$ cat config.mk
export PLATFORM = ihp-sg13g2
export DESIGN_NAME = exec_sequencer
export DESIGN_NICKNAME = d
export VERILOG_FILES = /design/src/rtl/exec_seq_pkg.sv /design/src/rtl/exec_sequencer_loop_addr_gen.sv /design/src/rtl/exec_sequencer.sv
export SDC_FILE = /design/constraint.sdc
export NUM_CORES = 1
export LEC_CHECK = 0
export BUFFER_PORTS_ARGS = -buffer_cell sg13g2_buf_2
export CORE_UTILIZATION = 30
export CTS_BUF_LIST = sg13g2_buf_4
export DETAILED_ROUTE_END_ITERATION = 16
export SLEW_MARGIN = 40
export SYNTH_ARGS = -nofsm -noshare
export SYNTH_HDL_FRONTEND = slang
export SYNTH_SLANG_ARGS = --single-unit
$ cat constraint.sdc
create_clock -name clk -period 1.6 [get_ports clk]
set_clock_uncertainty 0.2 [all_clocks]
set_input_delay 0.24 -clock clk [delete_from_list [all_inputs] [get_ports clk]]
set_output_delay 0.24 -clock clk [all_outputs]
set_load 0.05 [all_outputs]
$ cat src/rtl/exec_seq_pkg.sv
// Shared types and defaults for the PE-tile execution sequencer.
package exec_seq_pkg;

  localparam int CONFIG_MEM_BITS_DEF = 3;
  localparam int ITER_RANGE_BITS_DEF = 32;
  localparam int STRIDE_BITS_DEF     = 2;
  localparam int VEC_WIDTH_DEF       = 4;
  localparam int FLUSH_CYCLES_DEF    = 2;

  typedef enum logic [2:0] {
    IDLE  = 3'd0,
    LOAD  = 3'd1,
    START = 3'd2,
    RUN   = 3'd3,
    FLUSH = 3'd4,
    DONE  = 3'd5
  } seq_state_e;

  // Increment that sticks at all-ones instead of wrapping.
  function automatic logic [31:0] sat_inc32(input logic [31:0] v);
    return (v == 32'hFFFF_FFFF) ? v : v + 32'd1;
  endfunction

endpackage

$ cat src/rtl/exec_sequencer_loop_addr_gen.sv
// Vector sub-counter and config-memory address wrap logic.
module loop_addr_gen #(
  parameter int AW = 4,
  parameter int VW = 2,
  parameter int EW = 3
) (
  input  logic          clk,
  input  logic          rstn,
  input  logic          en_i,
  input  logic          clear_i,
  input  logic          load_i,
  input  logic          step_i,
  input  logic [AW-1:0] loop_start_i,
  input  logic [EW-1:0] loop_end_i,
  input  logic [VW-1:0] vec_size_i,
  output logic [AW-1:0] addr_o,
  output logic [VW-1:0] vec_o,
  output logic          last_o
);

  logic [AW-1:0] addr_q, addr_d;
  logic [VW-1:0] vec_q, vec_d;

  assign last_o = (vec_q == vec_size_i);
  assign addr_o = addr_q;
  assign vec_o  = vec_q;

  // Next address/lane: clear wins over load, load over step; address moves only on the last lane.
  always_comb begin
    addr_d = addr_q;
    vec_d  = vec_q;
    if (clear_i) begin
      addr_d = '0;
      vec_d  = '0;
    end else if (load_i) begin
      addr_d = loop_start_i;
      vec_d  = '0;
    end else if (step_i) begin
      if (last_o) begin
        vec_d = '0;
        if ((addr_q >= AW'(loop_end_i)) || (addr_q < loop_start_i))
          addr_d = loop_start_i;
        else
          addr_d = addr_q + AW'(1);
      end else begin
        vec_d = vec_q + VW'(1);
      end
    end
  end

  // Counter registers, frozen while the chip is disabled.
  always_ff @(posedge clk or negedge rstn) begin
    if (!rstn) begin
      addr_q <= '0;
      vec_q  <= '0;
    end else if (en_i) begin
      addr_q <= addr_d;
      vec_q  <= vec_d;
    end
  end

endmodule

$ cat src/rtl/exec_sequencer.sv
// Execution sequencer: loads the iteration counter config, runs it, flushes and reports done.
module exec_sequencer
  import exec_seq_pkg::*;
#(
  parameter int CONFIG_MEM_BITS = CONFIG_MEM_BITS_DEF,
  parameter int ITER_RANGE_BITS = ITER_RANGE_BITS_DEF,
  parameter int STRIDE_BITS     = STRIDE_BITS_DEF,
  parameter int CONFIG_WIDTH    = STRIDE_BITS + ITER_RANGE_BITS,
  parameter int VEC_WIDTH       = VEC_WIDTH_DEF,
  parameter int FLUSH_CYCLES    = FLUSH_CYCLES_DEF,
  localparam int VEC_WIDTH_BITS = $clog2(VEC_WIDTH),
  localparam int AW             = CONFIG_MEM_BITS + 1
) (
  input  logic                       clk,
  input  logic                       rstn,
  input  logic                       chip_en,
  input  logic                       cfg_valid,
  output logic                       cfg_ready,
  input  logic [CONFIG_WIDTH-1:0]    cfg_data,
  input  logic [AW-1:0]              cfg_loop_start,
  input  logic [CONFIG_MEM_BITS-1:0] cfg_loop_end,
  input  logic [VEC_WIDTH_BITS-1:0]  cfg_vec_size,
  input  logic                       go,
  input  logic                       abort,
  output logic                       busy,
  output logic                       done,
  output logic [31:0]                run_cycles,
  output logic [CONFIG_WIDTH-1:0]    configuration,
  output logic                       wr_en,
  output logic [CONFIG_MEM_BITS-1:0] loop_end,
  output logic [VEC_WIDTH_BITS-1:0]  vec_size,
  output logic                       start_exec,
  output logic                       start_exec_shifted,
  output logic [AW-1:0]              addr_cmem,
  output logic [VEC_WIDTH_BITS-1:0]  vec_counter,
  output logic                       clken_vec,
  input  logic                       exec_end
);

  localparam int FC_W = $clog2(FLUSH_CYCLES + 1);

  seq_state_e state_q, state_d;
  logic       loaded_q;
  logic [AW-1:0] loop_start_q;
  logic [FC_W-1:0] flush_cnt_q;
  logic       hs;
  logic       vec_last;

  assign cfg_ready = chip_en && (state_q == IDLE);
  assign hs        = cfg_valid && cfg_ready;
  assign busy      = (state_q == LOAD) || (state_q == START) ||
                     (state_q == RUN)  || (state_q == FLUSH);
  assign clken_vec = (state_q != RUN) || vec_last;

  // Sequencer transitions; everything holds while chip_en is low.
  always_comb begin
    state_d = state_q;
    if (chip_en) begin
      case (state_q)
        IDLE:    if (hs) state_d = LOAD;
                 else if (go && loaded_q) state_d = START;
        LOAD:    state_d = IDLE;
        START:   state_d = abort ? FLUSH : RUN;
        RUN:     if (abort || exec_end) state_d = FLUSH;
        FLUSH:   if (flush_cnt_q == FC_W'(FLUSH_CYCLES - 1)) state_d = DONE;
        DONE:    state_d = IDLE;
        default: state_d = IDLE;
      endcase
    end
  end

  // State, captured configuration, registered strobes and run statistics.
  always_ff @(posedge clk or negedge rstn) begin
    if (!rstn) begin
      state_q            <= IDLE;
      loaded_q           <= 1'b0;
      configuration      <= '0;
      loop_start_q       <= '0;
      loop_end           <= '0;
      vec_size           <= '0;
      wr_en              <= 1'b0;
      done               <= 1'b0;
      start_exec         <= 1'b0;
      start_exec_shifted <= 1'b0;
      run_cycles         <= '0;
      flush_cnt_q        <= '0;
    end else if (!chip_en) begin
      wr_en <= 1'b0;
      done  <= 1'b0;
    end else begin
      state_q            <= state_d;
      wr_en              <= (state_d == LOAD);
      done               <= (state_d == DONE);
      start_exec         <= (state_d == START) || (state_d == RUN);
      start_exec_shifted <= (state_d == RUN);
      if (hs) begin
        configuration <= cfg_data;
        loop_start_q  <= cfg_loop_start;
        loop_end      <= cfg_loop_end;
        vec_size      <= cfg_vec_size;
        loaded_q      <= 1'b1;
      end
      if (state_q == START)
        run_cycles <= '0;
      else if (state_q == RUN)
        run_cycles <= sat_inc32(run_cycles);
      flush_cnt_q <= (state_q == FLUSH) ? flush_cnt_q + FC_W'(1) : '0;
    end
  end

  loop_addr_gen #(
    .AW (AW),
    .VW (VEC_WIDTH_BITS),
    .EW (CONFIG_MEM_BITS)
  ) u_addr_gen (
    .clk          (clk),
    .rstn         (rstn),
    .en_i         (chip_en),
    .clear_i      (state_d == FLUSH),
    .load_i       (state_q == START),
    .step_i       (state_q == RUN),
    .loop_start_i (loop_start_q),
    .loop_end_i   (loop_end),
    .vec_size_i   (vec_size),
    .addr_o       (addr_cmem),
    .vec_o        (vec_counter),
    .last_o       (vec_last)
  );

endmodule

Yosys cells after proc, flatten, opt, wreduce, memory -nomap -nowiden
Cells that the tools add are included.

Add/sub/neg operators: 4. $lt $le $gt $ge: 2. Eq/ne operators: 14. Mux-type cells: 22. Reductions and logical operators: 18.

Operators by type and width (number): 2-to-1 mux 32 bit (3); adder 32 x 1 -> 32 bit, second input constant (1); == test 32 bit, second input constant (1); 2-to-1 mux 4 bit (5); 2-to-1 mux 3 bit (6); == test 3 x 2 -> 1 bit, second input constant (4); one-hot mux 3 bit (4 select lines) (1); 2-to-1 mux 2 bit (5); == test 3 bit, second input constant (3); logical OR 1 bit (7); == test 3 x 1 -> 1 bit, second input constant (2); AND reduction 3 bit (2); nonzero test 3 bit (2); adder 2 x 1 -> 2 bit, second input constant (2); adder 4 x 1 -> 4 bit, second input constant (1); >= comparator 4 x 3 -> 1 bit (1); less-than comparator 4 bit (1); AND reduction 2 bit (2); logical AND 1 bit (3); zero test 3 bit (1); != test 3 x 2 -> 1 bit, second input constant (1); == test 2 x 1 -> 1 bit, second input constant (1); == test 2 bit (1); 2-to-1 mux 1 bit (2); other kinds (2) (2).

Register bits: 91. Input port bits: 50. Output and inout port bits: 84. Logic and storage cells: 74.

Depth between registers and ports, before layout
Gate-level depths: netlist of the first run.

Depth in word-level cells: 9. Depth in mapped cells: 10. Depth with buffers taken out: 6.

Cells and area by module
From an unflattened synthesis of the first run, not the netlist that was laid out.

Cell total of the unflattened synthesis: 436. Area, all modules: 8119.3 µm².

By module, submodules not included: exec_sequencer (instances 1, cells each 379, area an instance 7340.9 µm², sequential area each 4164.0 µm²); loop_addr_gen (instances 1, cells each 57, area an instance 778.3 µm², sequential area each 293.9 µm²).

Worst setup path after synthesis of the first run
No wires, ideal clock.

Path kind: input -> register. Start: input chip_en. End: register loop_end[1]. Library setup time: 121 ps. Data arrival time: 1670 ps. Required time: 1279 ps. Setup slack: -391 ps. Cell stages on the path: 6. Buffers on the path: 2. Cells stage by stage: inv_1 nor4_1 nand2_1 buf_1 buf_1 mux2_1.

Word-level cells in the longest chain between the ends: 3.

Ends and longest elaborated chain: start: declaration (RTL line exec_sequencer.sv:16) `input logic chip_en,`; logical AND 1 bit (RTL line exec_sequencer.sv:49) `assign cfg_ready = chip_en && (state_q == IDLE);`; named net cfg_ready (RTL line exec_sequencer.sv:18) `output logic cfg_ready,`; logical AND 1 bit (RTL line exec_sequencer.sv:50) `assign hs = cfg_valid && cfg_ready;`; AND reduction 2 bit (no source line); end signal: assignment (RTL line exec_sequencer.sv:99) `loop_end <= cfg_loop_end;`; end: declaration (RTL line exec_sequencer.sv:30) `output logic [CONFIG_MEM_BITS-1:0] loop_end,`.

The timed path passes the listed nets, and every way through them passes these cells. A chain may end at the register's enable or synchronous reset.

Worst setup path after layout of the first run
Start: register run_cycles[1]. End: register run_cycles[17].

Word-level cells in the longest chain between the ends: 4. Elaborated cells on any way between the ends: 7. Those cells by class: 1 x add/sub; 2 x eq/ne; 3 x mux; 1 x reduce/logical.

Ends and longest elaborated chain: start: declaration (RTL line exec_sequencer.sv:27) `output logic [31:0] run_cycles,`; start signal: assignment (RTL line exec_sequencer.sv:106) `run_cycles <= sat_inc32(run_cycles);`; adder 32 x 1 -> 32 bit (RTL line exec_seq_pkg.sv:21) `return (v == 32'hFFFF_FFFF) ? v : v + 32'd1;`; 2-to-1 mux 32 bit (RTL line exec_seq_pkg.sv:21); 2-to-1 mux 32 bit (RTL line exec_sequencer.sv:105) `else if (state_q == RUN)`; 2-to-1 mux 32 bit (RTL line exec_sequencer.sv:103) `if (state_q == START)`.

Parallel ways exist; a longest one is shown, timed or not. The select of a mux whose other input is x is not followed.

==> impl_metrics.env, run 1 <==
export IMPL_grt_use_total=0.06491
export IMPL_layout_drive_gt1_share=0.2865
export IMPL_hp_class="in2reg"
export IMPL_cpMostUsedCell="buf_4"
export IMPL_worst_pin_slew_ns=0.2760
export IMPL_fin_nets=757
export IMPL_nFillCells=1659
export IMPL_outcome="finished, violations left"
export IMPL_violations="fanout limit"
export IMPL_dieArea_um2=40610
export IMPL_drv_slew=0
export IMPL_max_stage_delay_ns=0.23
export IMPL_cap_violations=0
export IMPL_grt_pass1_wl_um=29350
export IMPL_power_density_nw_per_um2=805.1
export IMPL_min_from="abort"
export IMPL_final_common_cell="buf_2"
export IMPL_finalCriticalPeriod_ns=1.528
export IMPL_crit_path_start="run_cycles[1]$_DFFE_PN0P_"
export IMPL_drtIter0Drc=192
export IMPL_end_kind="flip-flop"
export IMPL_layout_common_cells="buf_2 (144), dfrbpq_1 (69), buf_1 (67), mux2_1 (51), dlygate4sd3_1 (46)"
export IMPL_vias_per_cell=5.659
export IMPL_crit_chain="nand3_1 > buf_4 > nor3_2 > and2_2 > buf_4 > nand4_1 > a21oi_1 > a21o_1"
export IMPL_grt_pass1_vias=4190
export IMPL_crit_family="simple AND/OR/NAND/NOR gates"
export IMPL_fp_dieH_um=201.5
export IMPL_wirelength_um=19530
export IMPL_path_class="reg2reg"
export IMPL_post_route_util=0.4103
export IMPL_final_area_um2=11080
export IMPL_hold_viol_final=0
export IMPL_crit_path_start_kind="flip-flop"
export IMPL_crit_required_ns=1.59
export IMPL_antenna_cells=0
export IMPL_fin_crit_sh=0.9548
export IMPL_synth_area_um2=8319
export IMPL_hpwl_um=14810
export IMPL_grt_overflow=0
export IMPL_cts_buffers=17
export IMPL_antenna_left=0
export IMPL_syn_instance_count=447
export IMPL_antenna_found_initial=0
export IMPL_drv_fanout=1
export IMPL_cts_tree="built"
export IMPL_port_buffers=133
export IMPL_finalSetupViolations=0
export IMPL_ys_ff_latch=91
export IMPL_gp_congestion=0.5372
export IMPL_htree_levels=4
export IMPL_die_w_um=201.5
export IMPL_r2r_start="run_cycles[1]$_DFFE_PN0P_"
export IMPL_cts_root_buf="buf_4"
export IMPL_worst_hold_slack_ns=0.03161
export IMPL_ir_worst_vdd_v=0.009600
export IMPL_vias=4069
export IMPL_slew_headroom=0.8899
export IMPL_clock_fmax_mhz=654.6
export IMPL_synth_fp_nets=497
export IMPL_crit_buf_inv=2
export IMPL_total_power_mw=8.916
export IMPL_drt_pass1_iter_count=4
export IMPL_worstSkewPairLatency_ns=0.30
export IMPL_crit_path_max_fanout=7
export IMPL_synth_area_per_cell_um2=18.61
export IMPL_grt_max_degree=17
export IMPL_rows=43
export IMPL_detail_route_wl_per_cell_um=27.16
export IMPL_clock_sinks=91
export IMPL_core_area_um2=26990
export IMPL_cts_clk_slew_worst_paths_ns=0.05
export IMPL_ys_seq_area_frac=0.5359
export IMPL_arrival_ns=1.52
export IMPL_ios=134
export IMPL_synth_cell_types=35
export IMPL_start_util=0.3082
export IMPL_postPlaceCellArea_um2=9738
export IMPL_crit_slowest_cell="dfrbpq_2"
export IMPL_clk_path_buf_depth=2
export IMPL_yosysWarnings=1
export IMPL_nWellTaps=0
export IMPL_route_detailed_drc=0
export IMPL_leakagePower_nw=1068
export IMPL_rsz0062_at_grt="false"
export IMPL_syn_to_final_growth_pct=33.13
metrics by stage:
| stage | TNS, ns | setup WS [ns] | cells |
|---|---|---|---|
| 6_report | 0 | 0.07232 | 719 |
| 5_1_grt | 0 | 0.006009 | 719 |
| 4_1_cts | 0 | 0.01333 | 700 |
| 3_5_place_dp | 0 | 0.01443 | 621 |
| 3_3_place_gp | 0 | 0.03984 | 621 |
| 2_1_floorplan | -0.02700 | -0.02465 | 447 |
state kept, by name, summed over array words and instances (netlist names), 2 cells and up:
signal,count
vec_size,2
loop_start_q,4
run_cycles,32
u_addr_gen.addr_o,4
loop_end,3
flush_cnt_q,2
u_addr_gen.vec_o,2
configuration,34
state_q,3
cells by family after synthesis:
logic type	count (synthesis)	share of synthesized area
AOI/OAI and AO/OA	79	0.09637
xor gates and xnor gates	3	0.005235
buffers and inverters	51	0.06260
DFF	91	0.5359
muxes	53	0.1160
and+or+nand+nor	170	0.1839
path summary, 6_finish.rpt:
kind / endpoint / slack [ns] / cells past startpoint
worst max-delay path: run_cycles[17]$_DFFE_PN0P_ / 0.07 / 8
worst min-delay path: state_q[2]$_DFFE_PN0P_ / 0.03 / 4
worst max register to register: run_cycles[17]$_DFFE_PN0P_ / 0.07 / 8
worst min register to register: loaded_q$_DFFE_PN0P_ / 0.09 / 1
max in group asynchronous: configuration[13]$_DFFE_PN0P_ / 0.39 / 4
min in group asynchronous: loop_start_q[0]$_DFFE_PN0P_ / 0.33 / 2
final cells by class:
type                            count  area, um2  share of cell area
Clock buffer                       17      246.8             0.02228
Clock inverter                     14      76.20            0.006881
Inverter                           25      137.9             0.01245
Multi-Input combinational cell    305       3373              0.3046
Sequential cell                    91       4498              0.4061
Timing Repair Buffer              267       2743              0.2477
power breakdown:
group          internal [mW]  switching (mW)  total, mW
Sequential              4.13           0.376       4.51
Clock                  0.414           0.527      0.943
Combinational           1.30            2.17       3.47
timing repair:
| item | 4_1_cts | 5_1_grt |
|---|---|---|
| setup endpoints to repair | 2 | 41 |
| endpoints found under the hold margin | 46 | 0 |
| setup buffers | 1 | 20 |
| pin swaps | 0 | 12 |
| hold buffers | 47 | 0 |
| gates resized for setup | 1 | 24 |
Yosys cell counts (all sizes together):
cell type	count	area (um2)
xnor2	3	43.55
nand3b	4	50.80
a21oi	16	150.6
or3	2	25.40
and3	4	50.80
nor4	3	32.66
nand4	11	119.8
buf	26	384.7
nand3	31	281.2
nor2	31	225.0
or4	3	43.55
nand2	36	261.3
a221oi	3	43.55
a21o	14	177.8
a22oi	7	75.94
nor2b	7	67.13
or2	1	9.072
mux2	53	965.3
dfrbpq	91	4458
nor3	11	107.0
inv	25	136.1
nand2b	9	81.65
o21ai	39	353.8
and2	14	128.8
and4	3	45.36
worst min-delay path: cells and delay by family:
kind                   cells  cell delay, ns
buffers and inverters      1            0.06
AND/OR/NAND/NOR            2            0.14
AO/OA/AOI/OAI              1            0.06
metal layers:
layer | GRT usage | vias up | wire (um)
Metal3 | 0.09681 | 53 | 7870
Metal5 | 0 | - | 0
Metal4 | 0 | 0 | 229
Metal1 | - | 2170 | -
Metal2 | 0.1705 | 1846 | 11430
No activity file was read; power rests on OpenSTA's default activity.
==> inputs of run 2 (changes only) <==
--- a/config.mk
+++ b/config.mk
@@ -9,6 +9,7 @@
 export CORE_UTILIZATION = 30
 export CTS_BUF_LIST = sg13g2_buf_4
 export DETAILED_ROUTE_END_ITERATION = 16
+export GPL_TIMING_DRIVEN = 0
 export SLEW_MARGIN = 40
 export SYNTH_ARGS = -nofsm -noshare
 export SYNTH_HDL_FRONTEND = slang
==> run 2 against run 1 <==
  * The run still ends with fanout limit unresolved
  * Largest cell class unchanged
  * Sequential power about the same
  * First-iteration DRC count up 37%
  * Global-route usage grew 0.44 points
  * Critical path depth rose by 1
  * Die area is the same
  * Sequential share of layout area shrank 1.8 points
  * Flip-flop and latch count unchanged
  * Worst setup slack worse by 0.072 ns
  * Combinational power grew 7.2%
  * Worst hold slack better by 0.0020 ns
  * Non-clock buffer count grew 19
==> impl_metrics.env, run 2 (synthesis results as in run 1) <==
export IMPL_outcome="finished, violations left"
export IMPL_violations="fanout limit"
export IMPL_layout_common_cells="buf_2 (146), buf_1 (72), dfrbpq_1 (62), mux2_1 (51), dlygate4sd3_1 (46)"
export IMPL_grt_pass1_vias=4352
export IMPL_finalCriticalPeriod_ns=1.599
export IMPL_fp_dieH_um=201.5
export IMPL_cts_root_buf="buf_4"
export IMPL_clock_sinks=91
export IMPL_place_inst=613
export IMPL_drv_fanout=1
export IMPL_leakagePower_nw=1042
export IMPL_nFillCells=1632
export IMPL_instances_no_fill=739
export IMPL_antenna_found_initial=0
export IMPL_grt_pass1_wl_um=31390
export IMPL_wirelength_um=21360
export IMPL_grt_use_total=0.06929
export IMPL_crit_path_max_fanout=8
export IMPL_drtIter0Drc=263
export IMPL_wl_metal3_um=8485
export IMPL_reg_top3="configuration (34), run_cycles (32)"
export IMPL_internal_power_mw=6.015
export IMPL_power_density_nw_per_um2=790.1
export IMPL_rows=43
export IMPL_rsz0062_at_grt="true"
export IMPL_combPwrFrac=0.405
export IMPL_worstSkewPairLatency_ns=0.31
export IMPL_drt_pass1_iter_count=4
export IMPL_ir_worst_vdd_v=0.005255
export IMPL_ios=134
export IMPL_route_detailed_drc=0
export IMPL_wl_metal4_um=750
export IMPL_hp_class="in2reg"
export IMPL_max_stage_delay_ns=0.25
export IMPL_crit_chain="nand4_1 > nor3_2 > and3_1 > buf_8 > buf_1 > a21oi_2 > buf_2 > buf_4 > mux2_2"
export IMPL_detail_route_wl_per_cell_um=28.91
export IMPL_total_power_mw=9.192
export IMPL_antenna_cells=0
export IMPL_finalSetupViolations=0
export IMPL_final_common_cell="buf_2"
export IMPL_vias=4240
export IMPL_swShare=0.3454
export IMPL_grt_max_degree=17
export IMPL_core_area_um2=26990
export IMPL_fin_nets=776
export IMPL_setup_slack_ns=0.0007750
export IMPL_multi_input_area_um2=3446
export IMPL_syn_to_final_growth_pct=39.85
export IMPL_slew_headroom=0.9015
export IMPL_metal2Wirelength_um=12130
export IMPL_fin_tns_setup_ns=0
export IMPL_hpwl_um=15450
export IMPL_preCtsSetupSlack_ns=-0.4319
export IMPL_drv_slew=0
export IMPL_die_w_um=201.5
export IMPL_clock_fmax_mhz=625.3
export IMPL_layout_drive_gt1_share=0.3261
export IMPL_antenna_left=0
export IMPL_arrival_ns=1.59
export IMPL_cts_buffers=17
export IMPL_vias_per_cell=5.737
export IMPL_end_kind="flip-flop"
export IMPL_seq_power_share=0.490
export IMPL_dieArea_um2=40610
export IMPL_grt_overflow=0
export IMPL_start_util=0.3082
export IMPL_htree_levels=4
export IMPL_post_route_util=0.4310
export IMPL_crit_required_ns=1.59
export IMPL_fin_crit_sh=0.9995
export IMPL_worst_pin_slew_ns=0.2469
export IMPL_p_sw_mw=3.175
export IMPL_hold_viol_final=0
export IMPL_cap_violations=0
export IMPL_cts_clk_slew_worst_paths_ns=0.05
export IMPL_crit_path_start_kind="flip-flop"
export IMPL_port_buffers=133
export IMPL_ff_latch_area_um2=4511
export IMPL_nWellTaps=0
export IMPL_crit_family="simple AND/OR/NAND/NOR gates"
export IMPL_regMostFlops="configuration"
export IMPL_gp_congestion=0.5465
export IMPL_clk_path_buf_depth=2
export IMPL_path_class="reg2reg"
export IMPL_crit_buf_inv=4
export IMPL_power_frac_clock=0.106
export IMPL_cts_tree="built"
export IMPL_largest_reg_flops=34
export IMPL_crit_slowest_cell="dfrbpq_1"
[run 2: repair_timing]
action / in CTS / in global routing
pin swaps: 13 / 23
endpoints found under the hold margin: 46 / 0
setup endpoints to repair: 68 / 63
hold buffers: 46 / 0
resized for setup: 43 / 33
setup buffers: 28 / 26
[run 2: path summary, 6_finish.rpt]
kind,cells past startpoint,end,slack [ns],startpoint
setup / recovery,9,run_cycles[0]$_DFFE_PN0P_,0.0008,run_cycles[15]$_DFFE_PN0P_
hold / removal,3,flush_cnt_q[0]$_DFFE_PN0P_,0.03,chip_en
setup reg to reg,9,run_cycles[0]$_DFFE_PN0P_,0.0008,run_cycles[15]$_DFFE_PN0P_
hold reg to reg,1,loaded_q$_DFFE_PN0P_,0.10,loaded_q$_DFFE_PN0P_
max in group asynchronous,5,run_cycles[13]$_DFFE_PN0P_,0.20,rstn
min in group asynchronous,2,configuration[5]$_DFFE_PN0P_,0.12,rstn
[run 2: cell type report]
class | instances | share of cell area
Sequential cell | 91 | 0.3877
Multi-Input combinational cell | 305 | 0.2962
Timing Repair Buffer | 266 | 0.2473
Buffer | 20 | 0.02870
Clock buffer | 17 | 0.02121
Inverter | 25 | 0.01185
Clock inverter | 15 | 0.007018
[run 2: routing by layer]
layer   up-vias  share of wire  track usage
Metal2     1917           0.57       0.1809
Metal3      112           0.40       0.1017
Metal5        -              0            0
Metal4        0          0.035     0.003199
Metal1     2211              -            -
[run 2: tightest hold or removal path: cells and delay by family]
kind                   cells  cell delay, ns
AOI/OAI and AO/OA          1            0.12
buffers and inverters      2            0.14
[run 2: stage by stage]
| stage | cell area (um2) | hold slack (ns) |
|---|---|---|
| 2_1_floorplan | 8373 | 0.06322 |
| 6_report | 11630 | 0.03362 |
| 3_5_place_dp | 9820 | 0.08619 |
| 5_1_grt | 11630 | 0.009947 |
| 4_1_cts | 11290 | 0.002755 |
| 3_3_place_gp | 9580 | 0.07386 |
[run 2: power by group through the flow]
stage	Combinational, mW	Sequential [mW]	Clock, mW
after CTS	3.58	4.49	1.01
after global placement	3.29	4.51	0
after floorplan	1.26	5.56	0
after detailed placement	3.40	4.53	0
after global routing	3.94	4.58	1.09
final	3.72	4.50	0.970
==> inputs of run 3 (changes only) <==
--- a/config.mk
+++ b/config.mk
@@ -9,7 +9,7 @@
 export CORE_UTILIZATION = 30
 export CTS_BUF_LIST = sg13g2_buf_4
 export DETAILED_ROUTE_END_ITERATION = 16
-export GPL_TIMING_DRIVEN = 0
+export PLACE_DENSITY = 0.61
 export SLEW_MARGIN = 40
 export SYNTH_ARGS = -nofsm -noshare
 export SYNTH_HDL_FRONTEND = slang
==> run 3 against run 2 <==
  * The flow still finishes with violations (fanout limit)
  * Sequential share of layout area is 1.8 points higher
  * Critical endpoint is now run_cycles[24]$_DFFE_PN0P_
  * Fmax is 2.1% higher
  * First-iteration DRC count is 8.0% lower
  * Worst setup slack better by 0.034 ns
  * Combinational power is 7.5% lower
  * Via count is 4.7% lower
  * Critical path depth is 1 lower
  * Clock power is 2% lower
==> impl_metrics.env, run 3 (synthesis results as in run 1) <==
export IMPL_port_buffers=133
export IMPL_path_class="reg2reg"
export IMPL_final_common_cell="buf_2"
export IMPL_drv_fanout=1
export IMPL_worst_pin_slew_ns=0.2922
export IMPL_antenna_cells=0
export IMPL_hp_class="in2async"
export IMPL_rows=43
export IMPL_largest_reg_flops=34
export IMPL_grt_use_total=0.06467
export IMPL_postPlaceCellArea_um2=9798
export IMPL_internal_power_mw=5.802
export IMPL_nFillCells=1675
export IMPL_reg_top3="configuration (34), run_cycles (32)"
export IMPL_p_sw_mw=3.061
export IMPL_hold_viol_final=0
export IMPL_setup_slack_ns=0.03437
export IMPL_grt_pass1_vias=4223
export IMPL_cts_buffers=17
export IMPL_r2r_start="run_cycles[4]$_DFFE_PN0P_"
export IMPL_cts_root_buf="buf_4"
export IMPL_worstSkewPairLatency_ns=0.31
export IMPL_crit_chain="nand3_1 > buf_2 > nor3_2 > and2_2 > buf_1 > nand4_1 > mux2_1 > a21o_1"
export IMPL_wirelength_um=19420
export IMPL_place_inst=626
export IMPL_clock_fmax_mhz=638.7
export IMPL_grt_overflow=0
export IMPL_combPwrFrac=0.388
export IMPL_fp_dieH_um=201.5
export IMPL_drv_slew=0
export IMPL_layout_common_cells="buf_2 (147), dfrbpq_1 (75), buf_1 (65), mux2_1 (51), dlygate4sd3_1 (46)"
export IMPL_dieArea_um2=40610
export IMPL_drt_pass1_iter_count=4
export IMPL_cap_violations=0
export IMPL_preCtsSetupSlack_ns=0.04140
export IMPL_core_area_um2=26990
export IMPL_route_detailed_drc=0
export IMPL_ios=134
export IMPL_crit_required_ns=1.59
export IMPL_final_area_um2=11060
export IMPL_vias=4039
export IMPL_antenna_left=0
export IMPL_power_frac_clock=0.108
export IMPL_crit_path_start="run_cycles[4]$_DFFE_PN0P_"
export IMPL_max_stage_delay_ns=0.22
export IMPL_leakagePower_nw=1064
export IMPL_swShare=0.3453
export IMPL_clock_sinks=91
export IMPL_fin_nets=756
export IMPL_cts_tree="built"
export IMPL_seq_power_share=0.504
export IMPL_slew_headroom=0.8835
export IMPL_htree_levels=4
export IMPL_gp_congestion=0.5611
export IMPL_clk_path_buf_depth=2
export IMPL_vias_per_cell=5.618
export IMPL_arrival_ns=1.56
export IMPL_crit_path_max_fanout=6
export IMPL_end_kind="flip-flop"
export IMPL_die_w_um=201.5
export IMPL_grt_max_degree=17
export IMPL_start_util=0.3082
export IMPL_cts_clk_slew_worst_paths_ns=0.05
export IMPL_power_density_nw_per_um2=801.7
export IMPL_drtIter0Drc=242
export IMPL_wl_metal4_um=348
export IMPL_crit_path_start_kind="flip-flop"
export IMPL_rsz0062_at_grt="true"
export IMPL_hpwl_um=14740
export IMPL_violations="fanout limit"
export IMPL_antenna_found_initial=0
export IMPL_regMostFlops="configuration"
export IMPL_layout_drive_gt1_share=0.2823
export IMPL_fin_crit_sh=0.9785
export IMPL_crit_slowest_cell="dfrbpq_2"
export IMPL_outcome="finished, violations left"
export IMPL_finalSetupViolations=0
export IMPL_syn_to_final_growth_pct=32.91
export IMPL_metal2Wirelength_um=10890
export IMPL_wl_metal3_um=8170
export IMPL_ir_worst_vdd_v=0.007876
export IMPL_finalCriticalPeriod_ns=1.566
export IMPL_grt_pass1_wl_um=29410
export IMPL_instances_no_fill=719
export IMPL_detail_route_wl_per_cell_um=27.01
export IMPL_nWellTaps=0
-- run 3: changes by cell type in the layout (fill, tap and decap cells not counted), moves of 2 or more --
cell	before	now
nand2_1	32	35
buf_1	72	65
nand2_2	4	1
nor4_2	3	1
dfrbpq_2	29	16
dfrbpq_1	62	75
nor4_1	0	2
buf_16	6	0
buf_8	12	5
-- run 3: path summary, 6_finish.rpt --
check / to / slack (ns) / cells after the start
hold reg to reg: loaded_q$_DFFE_PN0P_ / 0.10 / 1
setup reg to reg: run_cycles[24]$_DFFE_PN0P_ / 0.03 / 8
max in group asynchronous: run_cycles[19]$_DFFE_PN0P_ / 0.80 / 3
min in group clk: state_q[2]$_DFFE_PN0P_ / 0.06 / 4
hold / removal: run_cycles[12]$_DFFE_PN0P_ / 0.03 / 1
setup / recovery: run_cycles[24]$_DFFE_PN0P_ / 0.03 / 8
-- run 3: power by group through the flow --
stage / Combinational (mW) / Sequential (mW) / Clock, mW
floorplan: 1.26 / 5.56 / 0
global placement: 3.26 / 4.50 / 0
detailed placement: 3.30 / 4.52 / 0
CTS: 3.38 / 4.48 / 1.00
global route: 3.67 / 4.55 / 1.09
finish: 3.44 / 4.47 / 0.954
-- run 3: area by class of cell --
class	count	area, um2	share of cell area
Multi-Input combinational cell	305	3387	0.3064
Clock inverter	15	81.65	0.007384
Inverter	25	136.1	0.01231
Sequential cell	91	4487	0.4058
Timing Repair Buffer	266	2718	0.2458
Clock buffer	17	246.8	0.02232
-- run 3: worst max-delay path, delay by kind of cell, from the launching register on --
kind | cells | cell delay (ns)
buffers and inverters | 2 | 0.21
AO/OA/AOI/OAI | 1 | 0.11
multiplexers | 1 | 0.16
flip-flops | 1 | 0.22
AND/OR/NAND/NOR | 4 | 0.54
-- run 3: layer usage --
| layer | share of wire | track usage | vias to the layer above |
|---|---|---|---|
| Metal5 | 0.00041 | 0 | - |
| Metal2 | 0.56 | 0.1637 | 1805 |
| Metal1 | - | - | 2160 |
| Metal4 | 0.018 | 0.001765 | 2 |
| Metal3 | 0.42 | 0.09992 | 72 |
-- run 3: repair_timing --
item	in CTS	in global routing
endpoints found under the setup margin	0	34
endpoints found under the hold margin	45	0
setup buffers	0	15
hold buffers	46	0
resized for setup	0	16
-- run 3: stage by stage --
| step | power [mW] | TNS [ns] | util | hold slack [ns] |
|---|---|---|---|---|
| after global routing | 9.308 | -0.1139 | 0.4096 | 0.002141 |
| after CTS | 8.864 | 0 | 0.4029 | 0.01837 |
| after global placement | 7.759 | 0 | 0.3630 | 0.07921 |
| after floorplan | 6.829 | -0.02700 | - | 0.06322 |
| after detailed placement | 7.814 | 0 | 0.3630 | 0.08148 |
| final | 8.864 | 0 | 0.4096 | 0.02983 |
